### src/rtl/enc_pkg.sv
// Shared constants, state encoding and index/code helpers for the
// sequential priority encoder.
package enc_pkg;

  localparam int N_REQ  = 8;
  localparam int CODE_W = 3;

  typedef enum logic [0:0] {
    IDLE  = 1'b0,
    VALID = 1'b1
  } state_e;

  // Pending bit k encodes to code 7-k, the inverse of the 3-to-8 decoder.
  function automatic logic [CODE_W-1:0] bit_to_code(input int k);
    return CODE_W'(N_REQ - 1 - k);
  endfunction

  // One-hot pending bit that a given code refers to.
  function automatic logic [N_REQ-1:0] code_to_mask(input logic [CODE_W-1:0] c);
    logic [N_REQ-1:0] m;
    m = '0;
    m[N_REQ - 1 - int'(c)] = 1'b1;
    return m;
  endfunction

endpackage

### src/rtl/prio_enc8.sv
// Combinational 8-input priority encoder; bit 7 has the highest priority.
module prio_enc8
  import enc_pkg::*;
(
  input  logic [7:0] vec,
  output logic       any,
  output logic [2:0] code
);

  // Scan upward so the highest set bit is the last assignment to win.
  always_comb begin
    any  = 1'b0;
    code = '0;
    for (int k = 0; k < 8; k++) begin
      if (vec[k]) begin
        any  = 1'b1;
        code = bit_to_code(k);
      end
    end
  end

endmodule

### src/rtl/priority_encoder_seq.sv
// Sequential priority encoder: collects requests into a pending register
// and hands them out one code at a time over a valid/ready handshake.
//
// state | meaning
// ------+----------------------------------------------
// IDLE  | nothing offered; code held at 0
// VALID | code holds an offered request awaiting ready
module priority_encoder_seq
  import enc_pkg::*;
#(
  parameter int N_REQ  = 8,
  parameter int CODE_W = 3
) (
  input  logic              clk,
  input  logic              rst_n,
  input  logic              en,
  input  logic              clear,
  input  logic [N_REQ-1:0]  req,
  input  logic              ready,
  output logic              valid,
  output logic [CODE_W-1:0] code,
  output logic [N_REQ-1:0]  pending,
  output logic              overflow
);

  state_e              state_q, state_d;
  logic [N_REQ-1:0]    pending_q, pending_d;
  logic [CODE_W-1:0]   code_q, code_d;
  logic                ovf_q, ovf_d;

  logic [N_REQ-1:0]    req_en;
  logic [N_REQ-1:0]    acc_mask;
  logic [N_REQ-1:0]    rem;
  logic                acc;
  logic                pend_any, rem_any;
  logic [CODE_W-1:0]   pend_code, rem_code;

  // Pick the next code from the whole register when idle, and from what
  // survives the current acceptance when handing out back-to-back.
  prio_enc8 u_enc_pending (
    .vec  (pending_q),
    .any  (pend_any),
    .code (pend_code)
  );

  prio_enc8 u_enc_rem (
    .vec  (rem),
    .any  (rem_any),
    .code (rem_code)
  );

  // Handshake, acceptance mask and the pending/overflow next values.
  always_comb begin
    req_en    = req & {N_REQ{en}};
    acc       = (state_q == VALID) && ready;
    acc_mask  = acc ? code_to_mask(code_q) : '0;
    rem       = pending_q & ~acc_mask;
    // Fresh captures are ORed in after the accepted bit is removed, so a
    // request landing on the bit being accepted survives as a new request.
    pending_d = rem | req_en;
    ovf_d     = |(req_en & rem);
  end

  // Next state and next offered code. New captures are not visible in rem,
  // so they are served no earlier than the following cycle.
  always_comb begin
    state_d = state_q;
    code_d  = code_q;
    unique case (state_q)
      IDLE: begin
        if (pend_any) begin
          state_d = VALID;
          code_d  = pend_code;
        end
      end
      VALID: begin
        if (ready) begin
          if (rem_any) begin
            code_d = rem_code;
          end else begin
            state_d = IDLE;
            code_d  = '0;
          end
        end
      end
      default: begin
        state_d = IDLE;
        code_d  = '0;
      end
    endcase
  end

  // State, pending and output registers; clear flushes everything.
  always_ff @(posedge clk or negedge rst_n) begin
    if (!rst_n) begin
      state_q   <= IDLE;
      pending_q <= '0;
      code_q    <= '0;
      ovf_q     <= 1'b0;
    end else if (clear) begin
      state_q   <= IDLE;
      pending_q <= '0;
      code_q    <= '0;
      ovf_q     <= 1'b0;
    end else begin
      state_q   <= state_d;
      pending_q <= pending_d;
      code_q    <= code_d;
      ovf_q     <= ovf_d;
    end
  end

  assign valid    = (state_q == VALID);
  assign code     = code_q;
  assign pending  = pending_q;
  assign overflow = ovf_q;

endmodule
### config.mk
export PLATFORM = ihp-sg13g2
export DESIGN_NAME = priority_encoder_seq
export DESIGN_NICKNAME = d
export VERILOG_FILES = /design/src/rtl/enc_pkg.sv /design/src/rtl/prio_enc8.sv /design/src/rtl/priority_encoder_seq.sv
export SDC_FILE = /design/constraint.sdc
export NUM_CORES = 1
export LEC_CHECK = 0
export ABC_CLOCK_PERIOD_IN_PS = 1400
export CAP_MARGIN = 10
export CORE_AREA = 25 25 88 91
export DETAILED_ROUTE_END_ITERATION = 7
export DIE_AREA = 0 0 113 116
export DONT_BUFFER_PORTS = 1
export PLACE_DENSITY = 0.55
export SETUP_SLACK_MARGIN = 0.02
export SLEW_MARGIN = 25
export SYNTH_ARGS = -nofsm -noshare
export SYNTH_HDL_FRONTEND = slang
export SYNTH_SLANG_ARGS = --single-unit
export TNS_END_PERCENT = 50
### constraint.sdc
create_clock -name clk -period 1.4 [get_ports clk]
set_input_delay 0.14 -clock clk [delete_from_list [all_inputs] [get_ports clk]]
set_output_delay 0.14 -clock clk [all_outputs]
set_load 0.03 [all_outputs]
# After elaboration in Yosys (flattened, before gate mapping)
# Cells that the tools add are included.
[totals]
input_bits = 13
regBits = 13
[classes]
addsub = 1
bitwise = 6
order_cmp = 2
n_eq_ne = 2
n_reduce_logical = 4
n_mux = 47
[op_table]
columns = ["operator", "n"]
rows = [
  ["3-bit two-way mux", 20],
  ["8-bit AND", 3],
  ["1-bit two-way mux", 22],
  ["8-bit two-way mux", 2],
  ["8-bit NOT", 1],
  ["8-bit OR", 1],
  ["8-bit OR reduction", 1],
  ["3-bit != test (second input constant)", 2],
  ["3-bit case mux with 2 select lines", 1],
  ["4-bit by 5-bit less-than comparator with 1-bit output (second input constant)", 1],
  ["4-bit by 1-bit >= comparator with 1-bit output (second input constant)", 1],
  ["3-bit by 3-bit subtractor with 4-bit output (first input constant)", 1],
  ["1-bit demux with 3-bit select", 1],
  ["1-bit logical AND", 2],
  ["1-bit case mux with 2 select lines", 1],
  ["2-bit AND reduction", 1],
  ["1-bit NOT", 1],
]

# Logic depth before layout (Yosys ltp)
# Gate-level depths: netlist of the first run.
[depth]
ltp_word = 20
depth_mapped = 6
ltp_nobuf = 5

# Hierarchy
# A second synthesis of the first run with hierarchy kept.
[unflattened]
hier_cells = 128
hier_area_um2 = 1694.6
[by_module_without_submodules]
columns = ["module", "seq_area_each_um2", "instances", "area_per_inst_um2", "cells_each"]
rows = [
  ["priority_encoder_seq", 636.9, 1, 1386.2, 96],
  ["prio_enc8", 0.0, 2, 154.2, 16],
]

# Worst setup path before layout of the first run
# No wires, ideal clock.
[synth_timing]
path_kind = "register -> register"
start = "reg state_q, in the netlist valid"
end = "reg code_q[2], in the netlist code[2]"
synth_period_minus_slack_ps = 1172
path_slack_ps = 228
t_arrival_ps = 1045
path_stages_with_launch = 6
cell_sequence = "dfrbpq_1 > nand3b_1 > o21ai_1 > nand4_1 > a21o_1 > o21ai_1"
[synth_between]
elab_chain_cells = 16
word_cells_on_any_way = 28
cone_classes = "eq/ne (2); mux (21); bitwise (3); reduce/logical (2)"
[synth_lines]
columns = ["element", "line", "text"]
rows = [
  ["from (decl)", "priority_encoder_seq.sv:26", "state_e state_q, state_d;"],
  ["from (signal assigned)", "priority_encoder_seq.sv:106", "state_q <= state_d;"],
  ["1-bit logical AND", "priority_encoder_seq.sv:55", "acc = (state_q == VALID) && ready;"],
  ["8-bit two-way mux", "priority_encoder_seq.sv:56", "acc_mask = acc ? code_to_mask(code_q) : '0;"],
  ["8-bit NOT", "priority_encoder_seq.sv:57", "rem = pending_q & ~acc_mask;"],
  ["8-bit AND", "priority_encoder_seq.sv:57", ""],
  ["3-bit two-way mux or 1-bit two-way mux (tied branches) (8 in a row)", "prio_enc8.sv:15", "if (vec[k]) begin"],
  ["3-bit two-way mux", "priority_encoder_seq.sv:78", "if (rem_any) begin"],
  ["3-bit two-way mux", "priority_encoder_seq.sv:77", "if (ready) begin"],
  ["3-bit case mux with 2 select lines", "priority_encoder_seq.sv:69", "unique case (state_q)"],
  ["3-bit two-way mux", "priority_encoder_seq.sv:100", "end else if (clear) begin"],
  ["to (signal assigned)", "priority_encoder_seq.sv:108", "code_q <= code_d;"],
  ["to (decl)", "priority_encoder_seq.sv:28", "logic [CODE_W-1:0] code_q, code_d;"],
]
# Parallel ways exist; a longest one is shown, timed or not. The select of a mux whose other input is x is not followed.
# A chain may end at the register's enable or synchronous reset.

# Worst setup path after layout of the first run
[layout_timing]
start = "reg code_q[1], in the netlist code[1]"
end = "reg code_q[2], in the netlist code[2]"
[layout_between]
elab_chain_cells = 20
word_cells_on_any_way = 29
cone_classes = "add/sub (1); order compare (2); mux (23); bitwise (2); reduce/logical (1)"
[layout_lines]
columns = ["element", "line", "text"]
rows = [
  ["3-bit by 3-bit subtractor with 4-bit output (*)", "enc_pkg.sv:22", "m[N_REQ - 1 - int'(c)] = 1'b1;"],
  ["4-bit by 5-bit less-than comparator with 1-bit output (not written as such) or 4-bit by 1-bit >= comparator with 1-bit output (tied branches)", "enc_pkg.sv:22", ""],
  ["1-bit logical AND (not written as such)", "enc_pkg.sv:22", ""],
  ["1-bit two-way mux (not written as such)", "enc_pkg.sv:22", ""],
  ["1-bit demux with 3-bit select (*)", "enc_pkg.sv:22", ""],
  ["8-bit two-way mux (*)", "priority_encoder_seq.sv:56", ""],
  ["8-bit NOT (*)", "priority_encoder_seq.sv:57", ""],
  ["8-bit AND (*)", "priority_encoder_seq.sv:57", ""],
  ["3-bit two-way mux or 1-bit two-way mux (tied branches) (8 in a row)", "prio_enc8.sv:15", ""],
  ["3-bit two-way mux (*)", "priority_encoder_seq.sv:78", ""],
  ["3-bit two-way mux (*)", "priority_encoder_seq.sv:77", ""],
  ["3-bit case mux with 2 select lines (*)", "priority_encoder_seq.sv:69", ""],
  ["3-bit two-way mux (*)", "priority_encoder_seq.sv:100", ""],
]
# Mark *: on every way between the ends. The rest lies on a longest branch, timed or not. The select of a mux whose other input is x is not followed.

==> results of run 1 <==
[worst max-delay path, stage by stage (launching register included)]
cell,delay (ps)
dfrbpq_1,240
nand3b_1,200
o21ai_1,250
nand4_1,200
a21o_1,150
o21ai_1,80
[state kept, by name (all words and copies together) (netlist names)]
register / flops
code: 3
pending: 8
valid: 1
overflow: 1
[logic make-up (layout without fill, tap and decap cells)]
family,after synthesis,after routing,synth area share
muxes,1,1,0.01182
AOI/OAI and AO/OA,30,30,0.1867
buffers and inverters,12,30,0.05674
DFF,13,13,0.4149
and+or+nand+nor,54,54,0.3298
[what timing repair did]
action | CTS | global route
endpoints found under the hold margin | 2 | 4
resized for setup | 0 | 0
hold buffers | 2 | 1
[where the power goes]
group	internal, mW	switching, mW
Clock	0.0456	0.0854
Combinational	0.0594	0.0883
Sequential	0.531	0.0291
Total	0.636	0.203
[layout by cell type, fill, tap and decap left out, types with 4 or more instances in the layout]
cell and n:
inv_1 10, nand3_1 4, nand2b_1 5, a22oi_1 4
a21oi_1 12, buf_1 14, nor2_1 10, nor2b_1 5
dfrbpq_1 13, nand2_1 9, o21ai_1 12, nand3b_1 5
[stage by stage]
step	cell area, sq um	std cells
2_1_floorplan	1535	110
3_3_place_gp	1598	121
3_5_place_dp	1598	121
4_1_cts	1664	127
5_1_grt	1680	128
6_report	1680	128
[layer usage]
metal / wire length (um) / share of wire
Metal4: 67 / 0.018
Metal5: 0 / 0
Metal2: 1873 / 0.50
Metal3: 1798 / 0.48
[worst paths after layout]
check	from	endpoint
worst max-delay path	code[1]	code[2]
worst min-delay path	clear	pending[5]
worst max register to register	code[1]	code[2]
worst min register to register	pending[2]	pending[2]
max in group asynchronous	rst_n	pending[5]
min in group asynchronous	rst_n	pending[0]
[area by class of cell]
class	count	area [sq um]	area share
flip-flops and latches	13	636.9	0.3791
clock inverters	1	5.443	0.003240
multi-input cells	85	811.0	0.4827
inverters	9	48.99	0.02916
clock buffers	3	27.22	0.01620
repair buffers	17	150.6	0.08963
==> summary.md, run 1 <==
| Metric | Value |
|---|---|
| Outcome | `complete, no violations` |
| Diode count | `0` |
| Hold path cells | `1` |
| Slew Viols, Final | `0` |
| N_taps | `0` |
| First-pass GRT wire length | `5.760 mm` |
| Placeable Area | `4010 sq um` |
| Hold Slack | `10.96 ps` |
| Metal2 global-route usage | `0.09810` |
| Worst setup margin | `161.1 ps` |
| Critical path launch point type | `register` |
| Clock buffer depth | `2` |
| Number of setup buffers added after CTS | `0` |
| Util after Layout | `0.4190` |
| Vias | `854` |
| Skew-Pair Late Insertion Delay | `190 ps` |
| Synth unique cells | `24` |
| Die Span Y | `116 um` |
| Clock skew | `13.92 ps` |
| Share of the synthesized area in the top cell type | `0.4149` |
| CTS tree | `done` |
| Sink Count | `13` |
| Fmax | `807.2 MHz` |
| Max-fanout violation count | `0` |
| Num ports | `26` |
| Critical Path RT | `1450 ps` |
| Clock root buffer | `buf_2` |
| Largest net degree at the start of global routing | `16` |
| Max-Slew Margin vs Limit | `0.8968` |
| Synth Warn # | `1` |
| Final setup violation count | `0` |
| Fin nets | `142` |
| Setup CP Type | `register to register` |
| First drt pass iteration count | `4` |
| Largest area contributor in the netlist | `dfrbpq_1` |
| Worst-margin pin slew | `258.8 ps` |
| Metal4 usage | `0` |
| Post-synth top cells | `dfrbpq_1 (13), a21oi_1 (12), o21ai_1 (12)` |
| Area grow syn2layout | `9.456%` |
| Maximum vdd drop | `0.003759 V` |
| Total Routing Usage GR | `0.04039` |
| Worst-path fanout max | `6` |
| Main flop type after synthesis | `dfrbpq_1` |
| Initial DRC count | `65` |
| Metal3 GRT Util | `0.06635` |
| CTS buffer count | `3` |
| Initial antenna violation count | `0` |
| Sequential element share of the synthesized area | `0.4149` |
| Pwr Total | `0.8393 mW` |
| I/O Buffers | `0` |
| Fin. Hold Viols | `0` |
| Pwr Density | `499.5 nW/um^2` |
| Die Wd | `113 um` |
| R2R Setup Slk | `160 ps` |
| Syn Inst Count | `110` |
| Pre-CTS setup slack | `212.4 ps` |
| Worst hold-check path type | `primary input to register` |
| DRC | `0` |
| Share of cells above drive strength 1 | `0.03906` |
| Largest cells by area after synthesis | `dfrbpq_1 (41%), a21oi_1 (7.1%), o21ai_1 (7.1%)` |
| Final WL | `3.738 mm` |
| Via-per-instance ratio | `6.672` |
| Routed WL per cell | `29.20 um` |
| Most common cell in the synthesized netlist | `dfrbpq_1` |
| R2R cell count | `5` |
| Rows | `17` |
| Register bit count reported by yosys | `13` |
| Vias in the first global route | `855` |
| Post-Syn Nets | `123` |
| Die area | `13110 sq um` |
| Post-route ant nets | `0` |
| Max-Cap Viols | `0` |
| Initial Utilization | `0.3828` |
| P_leak | `150.5 nW` |
| Tcrit/Tclk final | `0.8849` |
| Critical Path AT | `1290 ps` |
| Fill cell count | `261` |
| Mapped Area | `1535 sq um` |
| Grt ovf | `0` |
| HPWL Detailed | `2.896 mm` |
| H-tree depth | `1` |
| Crit end category | `register` |
| Synthesized area per cell | `13.95 sq um` |
| Clock-pin slew on the worst setup and hold paths | `70 ps` |
| RSZ-0062 raised after global routing | `no` |
| Routability Congestion | `0.5016` |
| Setup_tns | `0 ps` |
| Fin crit period | `1239 ps` |
| Top Usage Layer GRT | `Metal2` |
No activity file was read; power rests on OpenSTA's default activity.
==> run 2: changes to the inputs <==
CORE_AREA = 18 18 81 84   (was 25 25 88 91)
DIE_AREA = 0 0 99 102   (was 0 0 113 116)
==> run 2 against run 1 <==
Against the previous run:
- global-route usage grew 0.78 points
- maximum frequency up 1.6%
- worst hold slack better by 1.8 ps
- combinational power is 3% lower
- final cell count shrank 1.6%
- highest routed layer unchanged
==> summary.md, run 2 (synthesis results as in run 1) <==
| Metric | Value |
|---|---|
| Outcome | `complete, no violations` |
| Share of cells above drive strength 1 | `0.03968` |
| R2R Setup Slk | `180 ps` |
| Routability Congestion | `0.5017` |
| Max-fanout violation count | `0` |
| Util after Layout | `0.4109` |
| RSZ-0062 raised after global routing | `no` |
| Fin. Hold Viols | `0` |
| Critical path launch point type | `register` |
| Critical Path Source | `valid` |
| Die Span Y | `102 um` |
| Crit end category | `register` |
| Hold buffer count at CTS | `0` |
| First-pass GRT wire length | `5.299 mm` |
| Critical Path AT | `1270 ps` |
| HPWL Detailed | `2.739 mm` |
| Clock root buffer | `buf_2` |
| Worst hold-check path type | `primary input to register` |
| DRC | `0` |
| Pwr Density | `500.2 nW/um^2` |
| Critical Path RT | `1450 ps` |
| Critical path destination | `code[2]` |
| Sink Count | `13` |
| Vias in the first global route | `801` |
| Die area | `10100 sq um` |
| Area grow syn2layout | `7.329%` |
| Initial Utilization | `0.3828` |
| Fin crit period | `1219 ps` |
| Placed cell areas | `1598 sq um` |
| First drt pass iteration count | `4` |
| Final WL | `3.410 mm` |
| Pwr Total | `0.8241 mW` |
| Register area | `636.9 sq um` |
| Setup_tns | `0 ps` |
| P_leak | `150.4 nW` |
| Max-Slew Margin vs Limit | `0.8794` |
| Placeable Area | `4010 sq um` |
| Routed WL per cell | `27.06 um` |
| Worst r2r src | `valid` |
| Clock buffer depth | `2` |
| N_taps | `0` |
| Worst-path fanout max | `8` |
| Worst r2r dst | `code[2]` |
| Die Wd | `99 um` |
| Total Routing Usage GR | `0.04819` |
| Skew-Pair Late Insertion Delay | `170 ps` |
| Worst-margin pin slew | `302.4 ps` |
| Post-route ant nets | `0` |
| Tcrit/Tclk final | `0.8708` |
| Cell area after layout | `1647 sq um` |
| CTS buffer count | `3` |
| Multi-input gate area in the final layout | `811.0 sq um` |
| Slew Viols, Final | `0` |
| H-tree depth | `1` |
| Via-per-instance ratio | `6.492` |
| Vias | `818` |
| Rows | `17` |
| Initial DRC count | `76` |
| Final setup violation count | `0` |
| Cell Count, Final, Fillers Out | `126` |
| Maximum vdd drop | `0.001569 V` |
| Max-Cap Viols | `0` |
| Initial antenna violation count | `0` |
| I/O Buffers | `0` |
| CTS tree | `done` |
| Fin nets | `140` |
| Fill cell count | `270` |
| Setup CP Type | `register to register` |
| Largest net degree at the start of global routing | `17` |
| Most frequent cells in the layout | `buf_1 (14), dfrbpq_1 (13), o21ai_1 (12), a21oi_1 (12)` |
| R2R cell count | `5` |
| Placed cell count | `121` |
| Number of setup buffers added after CTS | `0` |
| PostCTS Resize Cnt | `0` |
| Diode count | `0` |
| Clock skew | `1.889 ps` |
| Most common cell after layout, fill and taps aside | `buf_1` |
| Num ports | `26` |
| Fmax | `820.3 MHz` |
| Largest register FFs | `8` |
| Grt ovf | `0` |
| Clock-pin slew on the worst setup and hold paths | `70 ps` |
[run 2: final cells by class]
type | instances | share of cell area
Inverter | 9 | 0.02974
Clock inverter | 1 | 0.003304
Multi-Input combinational cell | 85 | 0.4923
Timing Repair Buffer | 15 | 0.07159
Sequential cell | 13 | 0.3866
Clock buffer | 3 | 0.01652
[run 2: per-layer routing]
layer,GRT usage,wire length [um],vias to the layer above
Metal5,0,0,-
Metal4,0,123,0
Metal3,0.07804,1545,26
Metal2,0.1185,1742,367
Metal1,-,-,425
[run 2: worst min-delay path by stage]
stage	from	depth (start not counted)	endpoint
finish	clear	1	pending[5]
global route	clear	1	pending[5]
CTS	clear	1	pending[6]
detailed placement	clear	1	pending[5]
global placement	clear	1	pending[4]
floorplan	rst_n	0	code[0]
[run 2: per-stage QoR]
step                      hold WS, ps  worst slack (ps)
after detailed placement        201.4             229.5
after global routing            5.434             64.64
after floorplan                 237.0             228.3
after CTS                       11.35             195.4
final                           12.75             180.9
after global placement          201.2             260.1
[run 2: power by group]
part	internal [mW]	total (mW)	switching [mW]
sequential	0.533	0.558	0.0259
combinational	0.0558	0.144	0.0886
clock	0.0453	0.121	0.0758
total	0.634	0.824	0.190
[run 2: worst max-delay path: stages, from the launching register on]
cell and delay, ps:
dfrbpq_1 270, nand3b_1 200, o21ai_1 200, nand4_1 180
a21o_1 150, o21ai_1 90
==> run 3: changes to the inputs <==
ABC_CLOCK_PERIOD_IN_PS = 1500   (was 1400)
clock period = 1.5 ns   (was 1.4 ns; I/O delays follow)
==> run 3 against run 2 <==
Against the previous run:
- clock power down 4%
- power down 7.0%
- critical endpoint unchanged
- critical path type unchanged
- count of clock-buffer cells in the layout unchanged
- global-route usage up 0.20 points
==> summary.md, run 3 (synthesis results as in run 1) <==
| Metric | Value |
|---|---|
| Outcome | `complete, no violations` |
| I/O Buffers | `0` |
| Clock buffer depth | `2` |
| Rows | `17` |
| Initial DRC count | `51` |
| P_leak | `155.5 nW` |
| Buf/Inv on CP | `0` |
| Crit path depth | `5` |
| Initial Utilization | `0.3828` |
| Worst r2r dst | `code[2]` |
| Setup_tns | `0 ps` |
| Worst r2r src | `valid` |
| Worst hold-check path type | `primary input to register` |
| Slew Viols, Final | `0` |
| Post-route ant nets | `0` |
| Crit-path most repeated cell | `o21ai_1` |
| Slowest stage delay, CP | `270 ps` |
| Most frequent cells in the layout | `dfrbpq_1 (13), o21ai_1 (12), a21oi_1 (12)` |
| Maximum vdd drop | `0.003429 V` |
| Critical Path RT | `1560 ps` |
| Clock skew | `3.250 ps` |
| N_taps | `0` |
| Largest net degree at the start of global routing | `17` |
| Largest register FFs | `8` |
| Routability Congestion | `0.5145` |
| Critical Path AT | `1370 ps` |
| CP delay by family, top | `compound AO/OA/AOI/OAI gates` |
| Diode count | `0` |
| Clock-pin slew on the worst setup and hold paths | `80 ps` |
| Routed WL per cell | `29.31 um` |
| DRC | `0` |
| HPWL Detailed | `2.698 mm` |
| RSZ-0062 raised after global routing | `no` |
| Max-Slew Margin vs Limit | `0.8742` |
| Area grow syn2layout | `3.546%` |
| Setup CP Type | `register to register` |
| Placed cell areas | `1540 sq um` |
| Worst-path cell chain | `nand3b_1 -> o21ai_1 -> nand4_1 -> a21o_1 -> o21ai_1` |
| First drt pass iteration count | `4` |
| Hold Slack | `16.21 ps` |
| Fmax | `760.8 MHz` |
| Grt ovf | `0` |
| Initial antenna violation count | `0` |
| Tcrit/Tclk final | `0.8763` |
| H-tree depth | `1` |
| Vias in the first global route | `791` |
| Clock root buffer | `buf_2` |
| Fin. Hold Viols | `0` |
| R2R cell count | `5` |
| Skew-Pair Late Insertion Delay | `170 ps` |
| Crit-path slowest cell | `dfrbpq_1` |
| Via-per-instance ratio | `6.746` |
| First-pass GRT wire length | `5.371 mm` |
| Die Wd | `99 um` |
| Worst setup margin | `185.6 ps` |
| Max-Cap Viols | `0` |
| Pre-CTS setup slack | `218.9 ps` |
| Critical path destination | `code[2]` |
| Pwr Total | `0.7661 mW` |
| Most common cell after layout, fill and taps aside | `dfrbpq_1` |
| Final setup violation count | `0` |
| Final WL | `3.459 mm` |
| CTS buffer count | `3` |
| Number of setup buffers added after CTS | `0` |
| Total Routing Usage GR | `0.05017` |
| Cell Count, Final, Fillers Out | `118` |
| Placed cell count | `113` |
| Worst-path fanout max | `8` |
| Share of cells above drive strength 1 | `0.04237` |
| Vias | `796` |
| R2R Setup Slk | `190 ps` |
| Critical Path Source | `valid` |
| Cell area after layout | `1589 sq um` |
| Max-fanout violation count | `0` |
| Sink Count | `13` |
| Pwr Density | `482.0 nW/um^2` |
| CTS tree | `done` |
| Util after Layout | `0.3964` |
| Die area | `10100 sq um` |
| Die Span Y | `102 um` |
| Fin nets | `132` |
| Num ports | `26` |
| Placeable Area | `4010 sq um` |
| Critical path launch point type | `register` |
| Worst-margin pin slew | `315.4 ps` |
| Fin crit period | `1314 ps` |
| Crit end category | `register` |
-- run 3: where the power goes --
part | internal, mW | total, mW | switching [mW]
logic | 0.0477 | 0.117 | 0.0697
clock network | 0.0424 | 0.116 | 0.0735
registers | 0.497 | 0.533 | 0.0359
-- run 3: how the worst min path moves through the flow --
| stage | slack, ps | end | cells after the start | from |
|---|---|---|---|---|
| floorplan | 250 | code[0] | 0 | rst_n |
| global placement | 210 | pending[1] | 1 | clear |
| detailed placement | 210 | pending[1] | 1 | clear |
| CTS | 10 | pending[1] | 1 | clear |
| global route | 0.1 | pending[1] | 1 | clear |
| finish | 20 | pending[1] | 1 | clear |
-- run 3: cell type report --
class	instances	area, sq um
fill	260	2420
multi-input combinational	85	811.0
sequential	13	636.9
timing repair buffer	7	59.88
inverter	9	48.99
clock buffer	3	27.22
clock inverter	1	5.443
-- run 3: repair_timing --
action / in CTS / in global routing
hold endpoints to repair: 0 / 1
hold buffers: 0 / 1
gates resized for setup: 0 / 0
-- run 3: metal layers --
metal / up-vias / wire (um) / global-route usage
Metal1: 410 / - / -
Metal5: - / 0 / 0
Metal4: 0 / 44 / 0
Metal3: 10 / 1582 / 0.08027
Metal2: 376 / 1832 / 0.1246
